==> src/rtl/elevator_car_ctrl.sv <==
// elevator_car_ctrl: SCAN-scheduled elevator car FSM timed by the divider's slow clock.
// Optional macro ELEVATOR_ESTOP_EN adds an estop input that freezes motion and doors.
module elevator_car_ctrl #(
  parameter int NUM_FLOORS      = 4,
  parameter int TICKS_PER_FLOOR = 4,
  parameter int DOOR_TICKS      = 6,
  parameter int FW              = $clog2(NUM_FLOORS)
) (
  input  logic                  clk,
  input  logic                  reset,
  input  logic                  slow_in,
  input  logic [NUM_FLOORS-1:0] call_req,
`ifdef ELEVATOR_ESTOP_EN
  input  logic                  estop,
`endif
  output logic [FW-1:0]         cur_floor,
  output logic                  dir_up,
  output logic                  moving,
  output logic                  door_open,
  output logic [NUM_FLOORS-1:0] pending
);

  localparam int MW = (TICKS_PER_FLOOR > 1) ? $clog2(TICKS_PER_FLOOR) : 1;
  localparam int DW = (DOOR_TICKS > 1) ? $clog2(DOOR_TICKS) : 1;
  localparam logic [MW-1:0] MV_LAST = MW'(TICKS_PER_FLOOR - 1);
  localparam logic [DW-1:0] DR_LAST = DW'(DOOR_TICKS - 1);
  localparam logic [FW-1:0] TOP     = FW'(NUM_FLOORS - 1);

  typedef enum logic [1:0] {
    S_IDLE,
    S_MOVE_UP,
    S_MOVE_DOWN,
    S_DOOR_OPEN
  } state_t;

  state_t                  r_state, w_state;
  logic [FW-1:0]           r_floor, w_floor;
  logic                    r_dir, w_dir;
  logic [NUM_FLOORS-1:0]   r_pend, w_pend;
  logic [MW-1:0]           r_mv_cnt, w_mv_cnt;
  logic [DW-1:0]           r_door_cnt, w_door_cnt;
  logic                    r_slow_prev;

  logic                    w_tick;
  logic [NUM_FLOORS-1:0]   w_eff;
  logic                    w_above, w_below, w_here;
  logic [FW-1:0]           w_step_floor;

  always_ff @(posedge clk) begin
    if (reset) begin
      r_state     <= S_IDLE;
      r_floor     <= '0;
      r_dir       <= 1'b1;
      r_pend      <= '0;
      r_mv_cnt    <= '0;
      r_door_cnt  <= '0;
      r_slow_prev <= 1'b0;
    end else begin
      r_state     <= w_state;
      r_floor     <= w_floor;
      r_dir       <= w_dir;
      r_pend      <= w_pend;
      r_mv_cnt    <= w_mv_cnt;
      r_door_cnt  <= w_door_cnt;
      r_slow_prev <= slow_in;
    end
  end

  always_comb begin
    w_tick  = slow_in & ~r_slow_prev;
    w_eff   = r_pend | call_req;
    w_above = 1'b0;
    w_below = 1'b0;
    for (int f = 0; f < NUM_FLOORS; f++) begin
      if (w_eff[f] && (f > int'(r_floor))) w_above = 1'b1;
      if (w_eff[f] && (f < int'(r_floor))) w_below = 1'b1;
    end
    w_here = w_eff[r_floor];
    // Saturating step: the car never wraps past either end
    if (r_state == S_MOVE_UP)
      w_step_floor = (r_floor == TOP) ? r_floor : r_floor + FW'(1);
    else
      w_step_floor = (r_floor == '0) ? r_floor : r_floor - FW'(1);
  end

  always_comb begin
    w_state    = r_state;
    w_floor    = r_floor;
    w_dir      = r_dir;
    w_pend     = w_eff;
    w_mv_cnt   = r_mv_cnt;
    w_door_cnt = r_door_cnt;
    case (r_state)
      S_IDLE: begin
        if (w_here) begin
          w_pend[r_floor] = 1'b0;
          w_door_cnt      = '0;
          w_state         = S_DOOR_OPEN;
        end else if (w_above && (r_dir || !w_below)) begin
          w_state = S_MOVE_UP;
          w_dir   = 1'b1;
        end else if (w_below) begin
          w_state = S_MOVE_DOWN;
          w_dir   = 1'b0;
        end
      end
      S_MOVE_UP, S_MOVE_DOWN: begin
        if (w_tick) begin
          if (r_mv_cnt == MV_LAST) begin
            w_mv_cnt = '0;
            w_floor  = w_step_floor;
            if (w_eff[w_step_floor]) begin
              w_pend[w_step_floor] = 1'b0;
              w_door_cnt           = '0;
              w_state              = S_DOOR_OPEN;
            end
          end else begin
            w_mv_cnt = r_mv_cnt + MW'(1);
          end
        end
      end
      S_DOOR_OPEN: begin
        // A fresh call at this floor re-opens the door
        if (w_here) begin
          w_pend[r_floor] = 1'b0;
          w_door_cnt      = '0;
        end else if (w_tick) begin
          if (r_door_cnt == DR_LAST) w_state = S_IDLE;
          else w_door_cnt = r_door_cnt + DW'(1);
        end
      end
      default: w_state = S_IDLE;
    endcase
`ifdef ELEVATOR_ESTOP_EN
    if (estop) begin
      w_state    = r_state;
      w_floor    = r_floor;
      w_dir      = r_dir;
      w_mv_cnt   = r_mv_cnt;
      w_door_cnt = r_door_cnt;
      w_pend     = w_eff;
    end
`endif
  end

  assign cur_floor = r_floor;
  assign dir_up    = r_dir;
  assign moving    = (r_state == S_MOVE_UP) || (r_state == S_MOVE_DOWN);
  assign door_open = (r_state == S_DOOR_OPEN);
  assign pending   = r_pend;

endmodule

==> config.mk <==
export PLATFORM = asap7
export DESIGN_NAME = elevator_car_ctrl
export DESIGN_NICKNAME = d
export VERILOG_FILES = /design/src/rtl/elevator_car_ctrl.sv
export SDC_FILE = /design/constraint.sdc
export NUM_CORES = 1
export LEC_CHECK = 0
export BUFFER_PORTS_ARGS = -buffer_cell BUFx2_ASAP7_75t_R
export CAP_MARGIN = 20
export CORE_MARGIN = 1
export CORE_UTILIZATION = 45
export CORNER = TC
export DETAILED_ROUTE_END_ITERATION = 12
export PLACE_DENSITY_LB_ADDON = 0.3
export SYNTH_ARGS = -nofsm -noshare
export SYNTH_HDL_FRONTEND = slang
export SYNTH_SLANG_ARGS = --single-unit
==> constraint.sdc <==
# times in ps, capacitances in fF
create_clock -name clk -period 370 [get_ports clk]
set_input_delay 55.5 -clock clk [delete_from_list [all_inputs] [get_ports clk]]
set_output_delay 55.5 -clock clk [all_outputs]
set_load 0.5 [all_outputs]
==> asap7_excerpts/config.mk <==
# Some lines of asap7/config.mk
# The design's config.mk overrides what is set with ?=.
export DONT_USE_CELLS          = *x1p*_ASAP7* *xp*_ASAP7*
export DONT_USE_CELLS          += SDF* ICG*
export MIN_ROUTING_LAYER       ?= M2
export MIN_CLK_ROUTING_LAYER   ?= M4
export MAX_ROUTING_LAYER       ?= M7
==> asap7_excerpts/tech.lef <==
# Some lines of asap7/lef/asap7_tech_1x_201209.lef
LAYER M1
  TYPE ROUTING ;
  DIRECTION VERTICAL ;
  PITCH 0.036 ;
  WIDTH 0.018 ;
END M1
LAYER M2
  TYPE ROUTING ;
  DIRECTION HORIZONTAL ;
  WIDTH 0.018 ;
  PITCH 0.045 0.036 ;
END M2
LAYER M3
  TYPE ROUTING ;
  DIRECTION VERTICAL ;
  PITCH 0.036 ;
  WIDTH 0.018 ;
END M3
LAYER M4
  TYPE ROUTING ;
  DIRECTION HORIZONTAL ;
  PITCH 0.048 ;
  WIDTH 0.024 ;
END M4
LAYER M5
  TYPE ROUTING ;
  DIRECTION VERTICAL ;
  PITCH 0.048 ;
  WIDTH 0.024 ;
END M5
LAYER M6
  TYPE ROUTING ;
  DIRECTION HORIZONTAL ;
  PITCH 0.064 ;
  WIDTH 0.032 ;
END M6
LAYER M7
  TYPE ROUTING ;
  DIRECTION VERTICAL ;
  PITCH 0.064 ;
  WIDTH 0.032 ;
  TYPE ROUTING ;
  DIRECTION VERTICAL ;
END M7
# Some lines of asap7/lef/asap7sc7p5t_28_R_1x_220121a.lef
SITE asap7sc7p5t
  CLASS CORE ;
  SIZE 0.054 BY 0.270 ;
END asap7sc7p5t
==> asap7_excerpts/setRC.tcl <==
# Some lines of asap7/setRC.tcl
# kohm/um and fF/um, for estimates until the routed wires are extracted.
set_layer_rc -layer M2 -resistance 4.62311E-02 -capacitance 1.84542E-01
set_layer_rc -layer M3 -resistance 3.63251E-02 -capacitance 1.53955E-01
set_layer_rc -layer M4 -resistance 2.03083E-02 -capacitance 1.89434E-01
set_layer_rc -layer M5 -resistance 1.93005E-02 -capacitance 1.71593E-01
set_layer_rc -layer M6 -resistance 1.18619E-02 -capacitance 1.76146E-01
set_layer_rc -layer M7 -resistance 1.25311E-02 -capacitance 1.47030E-01
set_wire_rc -signal -resistance 3.23151E-02 -capacitance 1.73323E-01
set_wire_rc -clock -resistance 5.13971E-02 -capacitance 1.44549E-01
==> asap7_excerpts/cells.lib <==
/* Parts of the Liberty data used for synthesis and timing (excerpt, values as in the source).
   Cells: for some kinds of gate, the type with the most instances after synthesis of run 1. Some
   cells of the worst setup path after synthesis of run 1 are included. Delay tables are given for
   some arcs of that path. Units and nominal conditions, the same in each file, are given once.
   Other cells, attributes and tables are omitted. */
/* asap7/lib/NLDM/asap7sc7p5t_AO_RVT_TT_nldm_211120.lib.gz */
library (asap7sc7p5t_AO_RVT_TT_nldm_211120) {
  delay_model : table_lookup;
  capacitive_load_unit (1,ff);
  leakage_power_unit : "1pW";
  time_unit : "1ps";
  voltage_unit : "1V";
  nom_temperature : 25;
  nom_voltage : 0.7;
  operating_conditions (PVT_0P7V_25C) {
    process : 1;
    temperature : 25;
    voltage : 0.7;
  }
  lu_table_template (delay_template_7x7_x1) {
    variable_1 : input_net_transition;
    variable_2 : total_output_net_capacitance;
  }
  cell (AO21x1_ASAP7_75t_R) {
    area : 0.08748;
    leakage_power () {
      value : 121.333;
    }
    pin (Y) {
      direction : output;
      function : "(A1 * A2) + (B)";
    }
    pin (A1) {
      direction : input;
      capacitance : 0.556025;
    }
    pin (A2) {
      direction : input;
      capacitance : 0.57002;
    }
    pin (B) {
      direction : input;
      capacitance : 0.570737;
    }
  }
  cell (AOI21x1_ASAP7_75t_R) {
    area : 0.11664;
    pin (Y) {
      direction : output;
      function : "(!A1 * !B) + (!A2 * !B)";
      timing () {
        related_pin : "A2";
        timing_sense : negative_unate;
        timing_type : combinational;
        cell_rise (delay_template_7x7_x1) {
          index_1 ("5, 10, 20, 40, 80, 160, 320");
          index_2 ("0.36, 0.72, 1.44, 2.88, 5.76, 11.52, 23.04");
          values ( \
            "8.81627, 10.2534, 13.0825, 18.6841, 29.846, 52.1161, 96.6249", \
            "10.205, 11.6247, 14.4887, 20.0967, 31.2791, 53.5571, 98.0454", \
            "12.4691, 14.1163, 17.1697, 22.8172, 33.9947, 56.2696, 100.784", \
            "15.6743, 17.6764, 21.3561, 27.8388, 39.3208, 61.6117, 106.311", \
            "20.0445, 22.7222, 27.3163, 35.4464, 48.9634, 72.4076, 117.14", \
            "26.1347, 29.6034, 35.6474, 46.218, 63.007, 91.2883, 138.723", \
            "35.3782, 39.8761, 47.9934, 61.3944, 83.2175, 118.549, 175.997" \
          );
        }
      }
    }
    pin (A1) {
      direction : input;
      capacitance : 1.11252;
    }
    pin (A2) {
      direction : input;
      capacitance : 0.963289;
    }
    pin (B) {
      direction : input;
      capacitance : 1.13437;
    }
  }
}
/* asap7/lib/NLDM/asap7sc7p5t_INVBUF_RVT_TT_nldm_220122.lib.gz */
library (asap7sc7p5t_INVBUF_RVT_TT_nldm_211120) {
  cell (INVx1_ASAP7_75t_R) {
    area : 0.04374;
    leakage_power () {
      value : 51.1588;
    }
    pin (Y) {
      direction : output;
      function : "!A";
    }
    pin (A) {
      direction : input;
      capacitance : 0.619928;
    }
  }
}
/* asap7/lib/NLDM/asap7sc7p5t_SEQ_RVT_TT_nldm_220123.lib */
library (asap7sc7p5t_SEQ_RVT_TT_nldm_220123) {
  lu_table_template (delay_template_7x7) {
    variable_1 : input_net_transition;
    variable_2 : total_output_net_capacitance;
  }
  cell (DFFHQNx1_ASAP7_75t_R) {
    area : 0.2916;
    leakage_power () {
      value : 229.737;
    }
    pin (QN) {
      direction : output;
      function : "IQN";
      timing () {
        related_pin : "CLK";
        timing_sense : non_unate;
        timing_type : rising_edge;
        cell_rise (delay_template_7x7) {
          index_1 ("5, 10, 20, 40, 80, 160, 320");
          index_2 ("0.72, 1.44, 2.88, 5.76, 11.52, 23.04, 46.08");
          values ( \
            "46.8856, 51.7585, 59.6949, 73.0025, 96.6372, 142.289, 233.065", \
            "48.6113, 53.4897, 61.4278, 74.7336, 98.3684, 144.016, 234.801", \
            "51.8696, 56.7494, 64.6866, 77.9935, 101.628, 147.28, 238.056", \
            "57.2704, 62.1524, 70.0953, 83.3979, 107.046, 152.682, 243.462", \
            "64.7174, 69.5804, 77.5282, 90.8352, 114.478, 160.117, 250.894", \
            "74.8327, 79.7006, 87.6505, 100.964, 124.6, 170.263, 261.046", \
            "88.0252, 92.9301, 100.866, 114.184, 137.832, 183.475, 274.383" \
          );
        }
      }
    }
    pin (CLK) {
      direction : input;
      capacitance : 0.474736;
    }
    pin (D) {
      direction : input;
      capacitance : 0.558822;
    }
    ff (IQN,IQNN) {
      clocked_on : "CLK";
      next_state : "!D";
    }
  }
}
/* asap7/lib/NLDM/asap7sc7p5t_SIMPLE_RVT_TT_nldm_211120.lib.gz */
library (asap7sc7p5t_SIMPLE_RVT_TT_nldm_211120) {
  lu_table_template (delay_template_7x7_x1) {
    variable_1 : input_net_transition;
    variable_2 : total_output_net_capacitance;
  }
  cell (NAND2x2_ASAP7_75t_R) {
    area : 0.1458;
    pin (Y) {
      direction : output;
      function : "(!A) + (!B)";
      timing () {
        related_pin : "A";
        timing_sense : negative_unate;
        timing_type : combinational;
        cell_fall (delay_template_7x7_x1) {
          index_1 ("5, 10, 20, 40, 80, 160, 320");
          index_2 ("1.44, 2.88, 5.76, 11.52, 23.04, 46.08, 92.16");
          values ( \
            "7.44226, 9.55739, 13.724, 22.0059, 38.5354, 71.5759, 137.668", \
            "8.75903, 10.8969, 15.0795, 23.3684, 39.9211, 72.9752, 139.046", \
            "10.524, 13.0343, 17.5274, 25.8367, 42.3793, 75.4706, 141.546", \
            "13.0704, 16.1821, 21.4643, 30.6183, 47.2899, 80.4041, 146.417", \
            "16.0607, 20.2998, 27.0578, 38.0637, 56.6664, 90.0525, 155.718", \
            "18.7953, 24.8894, 34.2498, 48.8534, 71.4222, 108.513, 175.372", \
            "19.6311, 28.3298, 41.7867, 62.012, 92.0841, 137.895, 212.646" \
          );
        }
      }
    }
    pin (A) {
      direction : input;
      capacitance : 1.92205;
    }
    pin (B) {
      direction : input;
      capacitance : 2.03952;
    }
  }
  cell (OR3x1_ASAP7_75t_R) {
    area : 0.08748;
    leakage_power () {
      value : 98.7865;
    }
    pin (Y) {
      direction : output;
      function : "(A) + (B) + (C)";
    }
    pin (A) {
      direction : input;
      capacitance : 0.591509;
    }
    pin (B) {
      direction : input;
      capacitance : 0.553062;
    }
    pin (C) {
      direction : input;
      capacitance : 0.553348;
    }
  }
}
### Cells and area after synthesis of run 1, for the excerpt's cell types

Cells by type:

| cell | number | total area (um2) |
|---|---|---|
| INVx1 | 18 | 0.787 |
| AO21x1 | 16 | 1.400 |
| DFFHQNx1 | 15 | 4.374 |
| OR3x1 | 13 | 1.137 |
| AOI21x1 | 5 | 0.583 |
| NAND2x2 | 1 | 0.146 |
| types not in the excerpt (27) | 77 | 8.106 |
| total | 145 | 16.534 |

### Cell delays on the worst setup path before layout of run 1

Ideal clock, no wire load.

| start of the path | value |
|---|---|
| kind | flip-flop to flip-flop |
| launch clock arrival | 0.0 ps |

Arc by arc:

| cell | pins | edge in and out | input slew (ps) | load (fF) | arc delay (ps) |
|---|---|---|---|---|---|
| DFFHQNx1 | CLK -> QN | rise -> rise | 0.0 | 1.92 | 52.7 |
| NAND2x2 | A -> Y | rise -> fall | 28.9 | 3.75 | 15.9 |
| OR3x2 | C -> Y | fall -> fall | 17.6 | 4.33 | 45.2 |
| OR2x2 | B -> Y | fall -> fall | 24.5 | 0.57 | 26.6 |
| AO21x1 | B -> Y | fall -> fall | 8.5 | 3.67 | 32.7 |
| AO21x1 | A1 -> Y | fall -> fall | 28.7 | 1.64 | 30.6 |
| OR5x1 | E -> Y | fall -> fall | 16.2 | 0.96 | 49.2 |
| AOI21x1 | A2 -> Y | fall -> rise | 18.0 | 0.56 | 12.9 |

| end of the path | value |
|---|---|
| arrival | 265.8 ps |
| required time | 348.6 ps |
| setup slack | 82.8 ps |

==> flow_metrics.py, run 1 <==
metrics = {
    "floorplanning": {
        "boundaryPins": 16,
        "die_h_um": 8.06,
        "initial_utilization": 0.464,
        "coreArea_um2": 35.6,
        "die_area_um2": 65.0,
        "die_w_um": 8.06,
        "placementRows": 22,
    },
    "power": {
        "combPwrFrac": 0.473,
        "seqPwrFrac": 0.348,
        "power_frac_clock": 0.180,
        "p_int_mw": 0.121,
        "switchingPower_mw": 0.0786,
        "switching_share": 0.394,
        "p_leak_nw": 15.8,
        "power_mw": 0.199,
        "vdd.ir_drop.worst_mv": 2.59,
        "p_per_area_nw_per_um2": 10600,
    },
    "global_route": {
        "grt_pass1_wl_um": 524,
        "first_global_vias": 1253,
        "overflow": 0,
        "grt_usage": 0.0620,
        "grt_max_degree": 13,
    },
    "finish": {
        "layout-drive-gt1-share": 0.308,
        "finalNetCount": 167,
        "seq_area_um2": 4.37,
        "fillers": 197,
        "fin_util": 0.526,
        "mostFrequentLayoutCells": "INVx1 (18), BUFx2 (18), AO21x1 (16), DFFHQNx1 (15), OR3x1 (13)",
        "multi_input_area_um2": 10.4,
        "syn_to_final_growth_pct": 13.3,
        "antenna-diode-count": 0,
    },
    "yosys": {
        "synth_xor_area_frac": 0.00970,
        "ys_types": 33,
        "synth_compound_area_frac": 0.284,
        "synthAdderAreaFrac": 0,
        "synth_seq_cells": 15,
        "syn_avg_cell_area_um2": 0.114,
        "synth_comb_area_leader": "simple AND/OR/NAND/NOR gates",
        "yosysWarnings": 1,
        "yosys.area_share.simple": 0.337,
        "postSynthCellCount": 145,
        "syn_nets": 152,
        "synth-seq-area-share": 0.265,
        "synth_area_um2": 16.5,
    },
    "timing": {
        "finalMaxSlewViolations": 0,
        "fmax_ghz": 3.08,
        "fin_worst_skew_ps": 3.15,
        "min_period_ps": 325,
        "hold_viol_final": 0,
        "slew_headroom": 0.647,
        "rsz0062_at_grt": "false",
        "period_share": 0.879,
        "worstMarginPinSlew_ps": 113,
        "finalSetupTns_ps": 0,
        "setup_viol": 0,
    },
    "setup_path": {
        "worst_ep_arrival_time_ps": 367,
        "critPathRequiredTime_ps": 412,
        "cpLargestDelayFamily": "simple AND/OR/NAND/NOR gates",
        "cp_cell_sequence": "INVx1, OA211x2, OR3x2, OR3x1, AND5x1, AO21x2",
        "crit_path_max_fanout": 12,
        "critPathBufInv": 1,
        "start_kind": "flip-flop",
        "slowest_stage": "DFFHQNx1",
        "path_class": "reg -> reg",
        "slowest_delay_ps": 91,
        "end_kind": "flip-flop",
    },
    "status": {
        "status": "complete, no violations",
    },
    "clock_tree": {
        "cts_tree": "done",
        "post-cts-setup-buffer-count": 0,
        "cts_resized": 0,
        "cts_buffer_depth": 2,
        "clock-root-buffer": "BUFx2",
        "cts_buffers": 3,
        "h-tree-depth": 1,
        "cts-hold-fix-buffers": 0,
        "insertion_delay_ps": 44,
        "clkTransAtPathRegs_ps": 29,
        "clkSinkCount": 15,
    },
    "routing": {
        "vias_per_cell": 6.55,
        "vias": 1330,
        "ant_nets": 0,
        "wl_um": 314,
        "drt_pass1_iterations": 2,
        "drt_iter0_drc": 17,
        "wl_per_cell_um": 1.55,
        "drc": 0,
    },
    "placed_design": {
        "place_congestion": 0.477,
        "place_hpwl_um": 254,
        "io_buffers": 15,
    },
    "worst_hold_path": {
        "hold_path.class": "in -> reg",
    },
    "run": {
        "drv_cap": 0,
    },
}
[through the flow]
step / area [um2] / cells / worst slack (ps) / hold slack [ps]
finish: 18.7 / 203 / 44.9 / 31.4
global route: 18.7 / 203 / 39.3 / 28.2
CTS: 18.7 / 203 / 49.4 / 29.3
detailed placement: 18.3 / 199 / 49.2 / 70.1
global placement: 18.3 / 199 / 51.4 / 68.5
floorplan: 16.5 / 145 / 82.8 / 62.5
[state kept, by name (all words and copies together), names as in the netlist]
| name | flops |
|---|---|
| pending | 4 |
| cur_floor | 2 |
| r_slow_prev | 1 |
| r_state | 2 |
| dir_up | 1 |
| r_door_cnt | 3 |
| r_mv_cnt | 2 |
[cells in the mapped netlist, drive strengths merged]
cell,count,area [um2]
AOI21,5,0.583
AOI22,2,0.292
OR5,1,0.117
AO21,17,1.50
OR3,15,1.34
AO221,1,0.146
XNOR2,1,0.160
OA211,3,0.350
AND2,3,0.262
DFFHQN,15,4.37
AND5,2,0.233
NAND2,11,1.02
AND4,2,0.204
OR2,6,0.525
INV,21,1.05
OA31,1,0.219
AOI211,1,0.175
OR4,8,0.816
OAI21,3,0.350
AND3,7,0.612
AO31,1,0.233
BUF,6,0.685
NOR2,5,0.437
OA21,7,0.714
AO22,1,0.131
[cell type report]
cell class	instances	share of cell area
multi-input combinational	103	0.556
timing repair buffer	16	0.0630
sequential	15	0.233
tap	44	0.0685
inverter	21	0.0560
clock buffer	4	0.0226
[logic make-up after synthesis]
kind of cell / after synthesis
AOI/OAI and AO/OA: 42
xor gates and xnor gates: 1
DFF: 15
and+or+nand+nor: 60
buffers and inverters: 27
[routing by layer]
| metal | vias to the layer above | wire [um] | track usage |
|---|---|---|---|
| M3 | 74 | 164 | 0.129 |
| M6 | 0 | 0 | 0 |
| M4 | 14 | 22 | 0.0170 |
| M7 | - | 0 | 0 |
| M1 | 539 | - | - |
| M5 | 0 | 12 | 0.0238 |
| M2 | 703 | 115 | 0.131 |
[final timing paths]
| kind | from | slack [ps] | depth (start not counted) | to |
|---|---|---|---|---|
| hold / removal | slow_in | 31 | 2 | r_slow_prev$_SDFF_PP0_ |
| setup reg to reg | cur_floor[0]$_SDFFE_PP0P_ | 45 | 6 | r_state[1]$_SDFFE_PP0P_ |
| setup / recovery | cur_floor[0]$_SDFFE_PP0P_ | 45 | 6 | r_state[1]$_SDFFE_PP0P_ |
| hold reg to reg | dir_up$_SDFFE_PP1P_ | 69 | 2 | dir_up$_SDFFE_PP1P_ |
[power groups by stage]
stage,Clock [mW],Sequential (mW),Combinational (mW)
finish,0.0358,0.0693,0.0942
global route,0.0379,0.0700,0.0990
CTS,0.0366,0.0692,0.0939
detailed placement,0,0.0713,0.0937
global placement,0,0.0711,0.0925
floorplan,0,0.0642,0.0888
No activity file was read; power rests on OpenSTA's default activity.
==> run 2, diff against run 1 <==
ABC_CLOCK_PERIOD_IN_PS = 310   (was default)
clock period = 310 ps   (was 370 ps; I/O delays follow)
==> run 2 against run 1 <==
  * Maximum frequency increased by 8.9%
  * Setup slack worse by 33 ps
  * Die area unchanged
==> flow_metrics.py, run 2 (synthesis results as in run 1) <==
metrics = {
    "power": {
        "power_frac_clock": 0.181,
        "combPwrFrac": 0.492,
        "seqPwrFrac": 0.327,
        "p_int_mw": 0.147,
        "p_per_area_nw_per_um2": 12600,
        "switching_share": 0.391,
        "switchingPower_mw": 0.0942,
        "vdd.ir_drop.worst_mv": 3.61,
        "p_leak_nw": 16.7,
        "power_mw": 0.241,
    },
    "global_route": {
        "first_global_vias": 1324,
        "grt_pass1_wl_um": 528,
        "overflow": 0,
        "grt_usage": 0.0614,
        "grt_max_degree": 13,
    },
    "setup_path": {
        "end_kind": "flip-flop",
        "cp_common_cell": "OR3x1",
        "worst_ep_arrival_time_ps": 342,
        "cpLargestDelayFamily": "simple AND/OR/NAND/NOR gates",
        "path_class": "reg -> reg",
        "slowest_delay_ps": 84,
        "critPathBufInv": 1,
        "cp_cell_sequence": "INVx8, OR3x1, OA211x2, OR3x2, OR3x1, AND5x1, AO21x2",
        "start_kind": "flip-flop",
        "crit_path_max_fanout": 6,
        "reg2reg_slack_ps": 12,
        "slowest_stage": "DFFHQNx1",
        "critPathRequiredTime_ps": 353,
    },
    "finish": {
        "mostFrequentLayoutCells": "BUFx2 (18), INVx1 (17), AO21x1 (16), DFFHQNx1 (14), OR3x1 (13)",
        "largest_register_ffs": 4,
        "antenna-diode-count": 0,
        "finalNetCount": 172,
        "syn_to_final_growth_pct": 16.1,
        "layout-drive-gt1-share": 0.341,
        "final_common_cell": "BUFx2",
        "fin_util": 0.539,
    },
    "run": {
        "drv_cap": 0,
    },
    "timing": {
        "slew_headroom": 0.783,
        "min_period_ps": 298,
        "hold_viol_final": 0,
        "fin_worst_skew_ps": 3.24,
        "period_share": 0.963,
        "fin_hold_ws_ps": 21.6,
        "worstMarginPinSlew_ps": 69.6,
        "finalSetupTns_ps": 0,
        "setup_viol": 0,
        "finalMaxSlewViolations": 0,
        "rsz0062_at_grt": "false",
        "fmax_ghz": 3.35,
    },
    "routing": {
        "wl_um": 311,
        "vias": 1315,
        "vias_per_cell": 6.32,
        "wl_m4_um": 21,
        "drc": 0,
        "ant_nets": 0,
        "drt_iter0_drc": 7,
        "drt-m2-wl_um": 118,
        "drt_pass1_iterations": 3,
        "wl_per_cell_um": 1.50,
        "m3WireLength_um": 160,
    },
    "floorplanning": {
        "die_w_um": 8.06,
        "die_area_um2": 65.0,
        "placementRows": 22,
        "boundaryPins": 16,
        "initial_utilization": 0.464,
        "die_h_um": 8.06,
        "coreArea_um2": 35.6,
    },
    "status": {
        "status": "complete, no violations",
    },
    "placed_design": {
        "io_buffers": 15,
        "place_hpwl_um": 252,
        "place_congestion": 0.475,
    },
    "clock_tree": {
        "cts_buffer_depth": 2,
        "clkSinkCount": 15,
        "clkTransAtPathRegs_ps": 30,
        "cts_buffers": 3,
        "cts_tree": "done",
        "clock-root-buffer": "BUFx2",
        "h-tree-depth": 1,
        "insertion_delay_ps": 44,
        "cts-hold-fix-buffers": 0,
    },
    "worst_hold_path": {
        "hold_path.class": "in -> reg",
    },
}
run 2: cell types whose count changed in the layout (fill, tap and decap cells not counted):
cell / change
INVx2: +1
DFFHQNx2: +1
BUFx3: +5
INVx1: -1
DFFHQNx1: -1
run 2: final timing paths:
check / end / cells past startpoint / start
max: r_state[1]$_SDFFE_PP0P_ / 7 / cur_floor[1]$_SDFFE_PP0P_
min: r_slow_prev$_SDFF_PP0_ / 2 / slow_in
max reg2reg: r_state[1]$_SDFFE_PP0P_ / 7 / cur_floor[1]$_SDFFE_PP0P_
min reg2reg: r_mv_cnt[0]$_SDFFE_PP0P_ / 2 / r_mv_cnt[0]$_SDFFE_PP0P_
run 2: timing repair:
action                                  CTS  global route
resized for setup                         0             2
hold endpoints to repair                  0             0
endpoints found under the setup margin    0             2
setup buffers                             0             0
run 2: routing by layer:
layer  global-route usage  up-vias  share of wire
M1                      -      549              -
M2                  0.127      702           0.38
M3                  0.135       50           0.51
M4                 0.0145       14          0.068
M5                 0.0192        0          0.032
M6                      0        0              0
M7                      0        -              0
run 2: stage by stage:
step / std cells / cell area (um2) / setup WS (ps)
floorplan: 145 / 16.5 / 22.8
global placement: 204 / 18.7 / 6.80
detailed placement: 204 / 18.7 / 3.76
CTS: 208 / 19.2 / 5.08
global route: 208 / 19.2 / 6.00
finish: 208 / 19.2 / 11.5
run 2: power groups by stage:
stage                     Sequential [mW]  Combinational (mW)  Clock (mW)
final                              0.0789               0.119      0.0436
after floorplan                    0.0766               0.106           0
after global placement             0.0809               0.117           0
after global routing               0.0797               0.125      0.0457
after CTS                          0.0785               0.119      0.0436
after detailed placement           0.0810               0.118           0
run 2: area by class of cell:
| type | count | area (um2) |
|---|---|---|
| Timing Repair Buffer | 21 | 1.62 |
| Tap cell | 44 | 1.28 |
| Clock buffer | 4 | 0.423 |
| Multi-Input combinational cell | 103 | 10.4 |
| Sequential cell | 15 | 4.39 |
| Fill cell | 222 | 16.4 |
| Inverter | 21 | 1.06 |
==> run 3, diff against run 2 <==
==> constraint.sdc (replaced) <==
# times in ps, capacitances in fF
create_clock -name clk -period 310 [get_ports clk]
set_input_delay 77.5 -clock clk [delete_from_list [all_inputs] [get_ports clk]]
set_output_delay 77.5 -clock clk [all_outputs]
set_load 0.5 [all_outputs]
==> run 3 against run 2 <==
  * Critical path depth unchanged
  * Global-route usage down 0.13 points
  * Hold slack better by 30 ps
  * Total power up 2.7%
  * First-iteration DRC count rose to 3.4 times the previous value
  * Die area unchanged
  * Clock power about the same
  * Sequential power down 2%
  * Critical path type unchanged
  * Highest routed layer unchanged
==> flow_metrics.py, run 3 (synthesis results as in run 1) <==
metrics = {
    "status": {
        "status": "complete, no violations",
    },
    "placed_design": {
        "place_area_um2": 19.2,
        "place_hpwl_um": 252,
        "preCtsSetupSlack_ps": -11.2,
        "dp.cells": 209,
        "place_congestion": 0.486,
        "io_buffers": 15,
    },
    "setup_path": {
        "crit_path_max_fanout": 6,
        "end_kind": "flip-flop",
        "path_class": "reg -> reg",
        "critPathRequiredTime_ps": 354,
        "start_kind": "flip-flop",
        "worst_ep_arrival_time_ps": 345,
    },
    "timing": {
        "fin_worst_skew_ps": 3.62,
        "worstMarginPinSlew_ps": 72.8,
        "setup_viol": 0,
        "min_period_ps": 301,
        "rsz0062_at_grt": "false",
        "finalMaxSlewViolations": 0,
        "period_share": 0.971,
        "setup_slack_ps": 8.93,
        "fmax_ghz": 3.32,
        "hold_viol_final": 0,
        "slew_headroom": 0.773,
    },
    "finish": {
        "final_cell_area_um2": 19.6,
        "syn_to_final_growth_pct": 18.6,
        "seq_area_um2": 4.37,
        "fin_cells": 213,
        "finalNetCount": 177,
        "multi_input_area_um2": 10.4,
        "layout-drive-gt1-share": 0.349,
        "antenna-diode-count": 0,
        "mostFrequentLayoutCells": "INVx1 (18), BUFx2 (18), AO21x1 (16), DFFHQNx1 (15), OR3x1 (13)",
        "largest_register_ffs": 4,
        "fin_util": 0.551,
        "fillers": 184,
    },
    "floorplanning": {
        "die_w_um": 8.06,
        "coreArea_um2": 35.6,
        "placementRows": 22,
        "boundaryPins": 16,
        "die_h_um": 8.06,
        "die_area_um2": 65.0,
        "initial_utilization": 0.464,
    },
    "routing": {
        "drt_pass1_iterations": 2,
        "drt_iter0_drc": 24,
        "wl_um": 309,
        "wl_per_cell_um": 1.45,
        "vias_per_cell": 6.26,
        "vias": 1334,
        "ant_nets": 0,
        "drc": 0,
    },
    "worst_hold_path": {
        "hold_path.class": "in -> reg",
    },
    "global_route": {
        "grt_max_degree": 13,
        "first_global_vias": 1285,
        "grt_usage": 0.0601,
        "grt_pass1_wl_um": 511,
        "overflow": 0,
    },
    "clock_tree": {
        "cts_buffer_depth": 2,
        "cts_resized": 0,
        "post-cts-setup-buffer-count": 0,
        "clkSinkCount": 15,
        "h-tree-depth": 1,
        "clock-root-buffer": "BUFx2",
        "clkTransAtPathRegs_ps": 30,
        "cts_tree": "done",
        "insertion_delay_ps": 45,
        "cts_buffers": 3,
        "cts-hold-fix-buffers": 0,
    },
    "run": {
        "drv_cap": 0,
    },
    "power": {
        "vdd.ir_drop.worst_mv": 3.38,
        "p_per_area_nw_per_um2": 12600,
        "p_leak_nw": 17.2,
    },
}
## run 3: per-stage QoR
step | total power [mW] | TNS, ps | hold slack (ps)
6_report | 0.248 | 0 | 52.1
5_1_grt | 0.257 | 0 | 51.2
3_5_place_dp | 0.207 | -13.1 | 69.2
2_1_floorplan | 0.183 | 0 | 66.9
4_1_cts | 0.249 | 0 | 50.9
3_3_place_gp | 0.206 | -8.65 | 68.2
## run 3: worst paths after layout
kind,startpoint,end,slack [ps],depth (start not counted)
min,slow_in,r_slow_prev$_SDFF_PP0_,52,2
max,cur_floor[1]$_SDFFE_PP0P_,r_state[1]$_SDFFE_PP0P_,9,7
min reg2reg,r_mv_cnt[0]$_SDFFE_PP0P_,r_mv_cnt[0]$_SDFFE_PP0P_,68,2
max reg2reg,cur_floor[1]$_SDFFE_PP0P_,r_state[1]$_SDFFE_PP0P_,9,7
## run 3: per-layer routing
layer	up-vias	share of wire	routed length, um	global-route usage
M6	0	0	0	0
M3	61	0.50	155	0.125
M5	0	0.045	14	0.0258
M4	17	0.068	21	0.0164
M2	697	0.38	118	0.125
M7	-	0	0	0
M1	559	-	-	-
## run 3: final cells by class
| type | count | area share |
|---|---|---|
| multi-input cells | 103 | 0.532 |
| flip-flops and latches | 15 | 0.223 |
| repair buffers | 26 | 0.105 |
| well taps | 44 | 0.0654 |
| inverters | 21 | 0.0535 |
| clock buffers | 4 | 0.0216 |
## run 3: report_power, final
group          switching, mW  total [mW]  internal [mW]  leakage, nW
combinational         0.0668       0.127         0.0599         13.3
sequential           0.00776      0.0775         0.0697         3.35
clock                 0.0198      0.0433         0.0234        0.512
total                 0.0944       0.248          0.153         17.2
## run 3: worst max-delay path, stage by stage, from the launching register on
cell	delay, ps
DFFHQNx1	85
INVx8	14
OR3x1	31
OA211x2	43
OR3x2	45
OR3x1	31
AND5x1	25
AO21x2	24
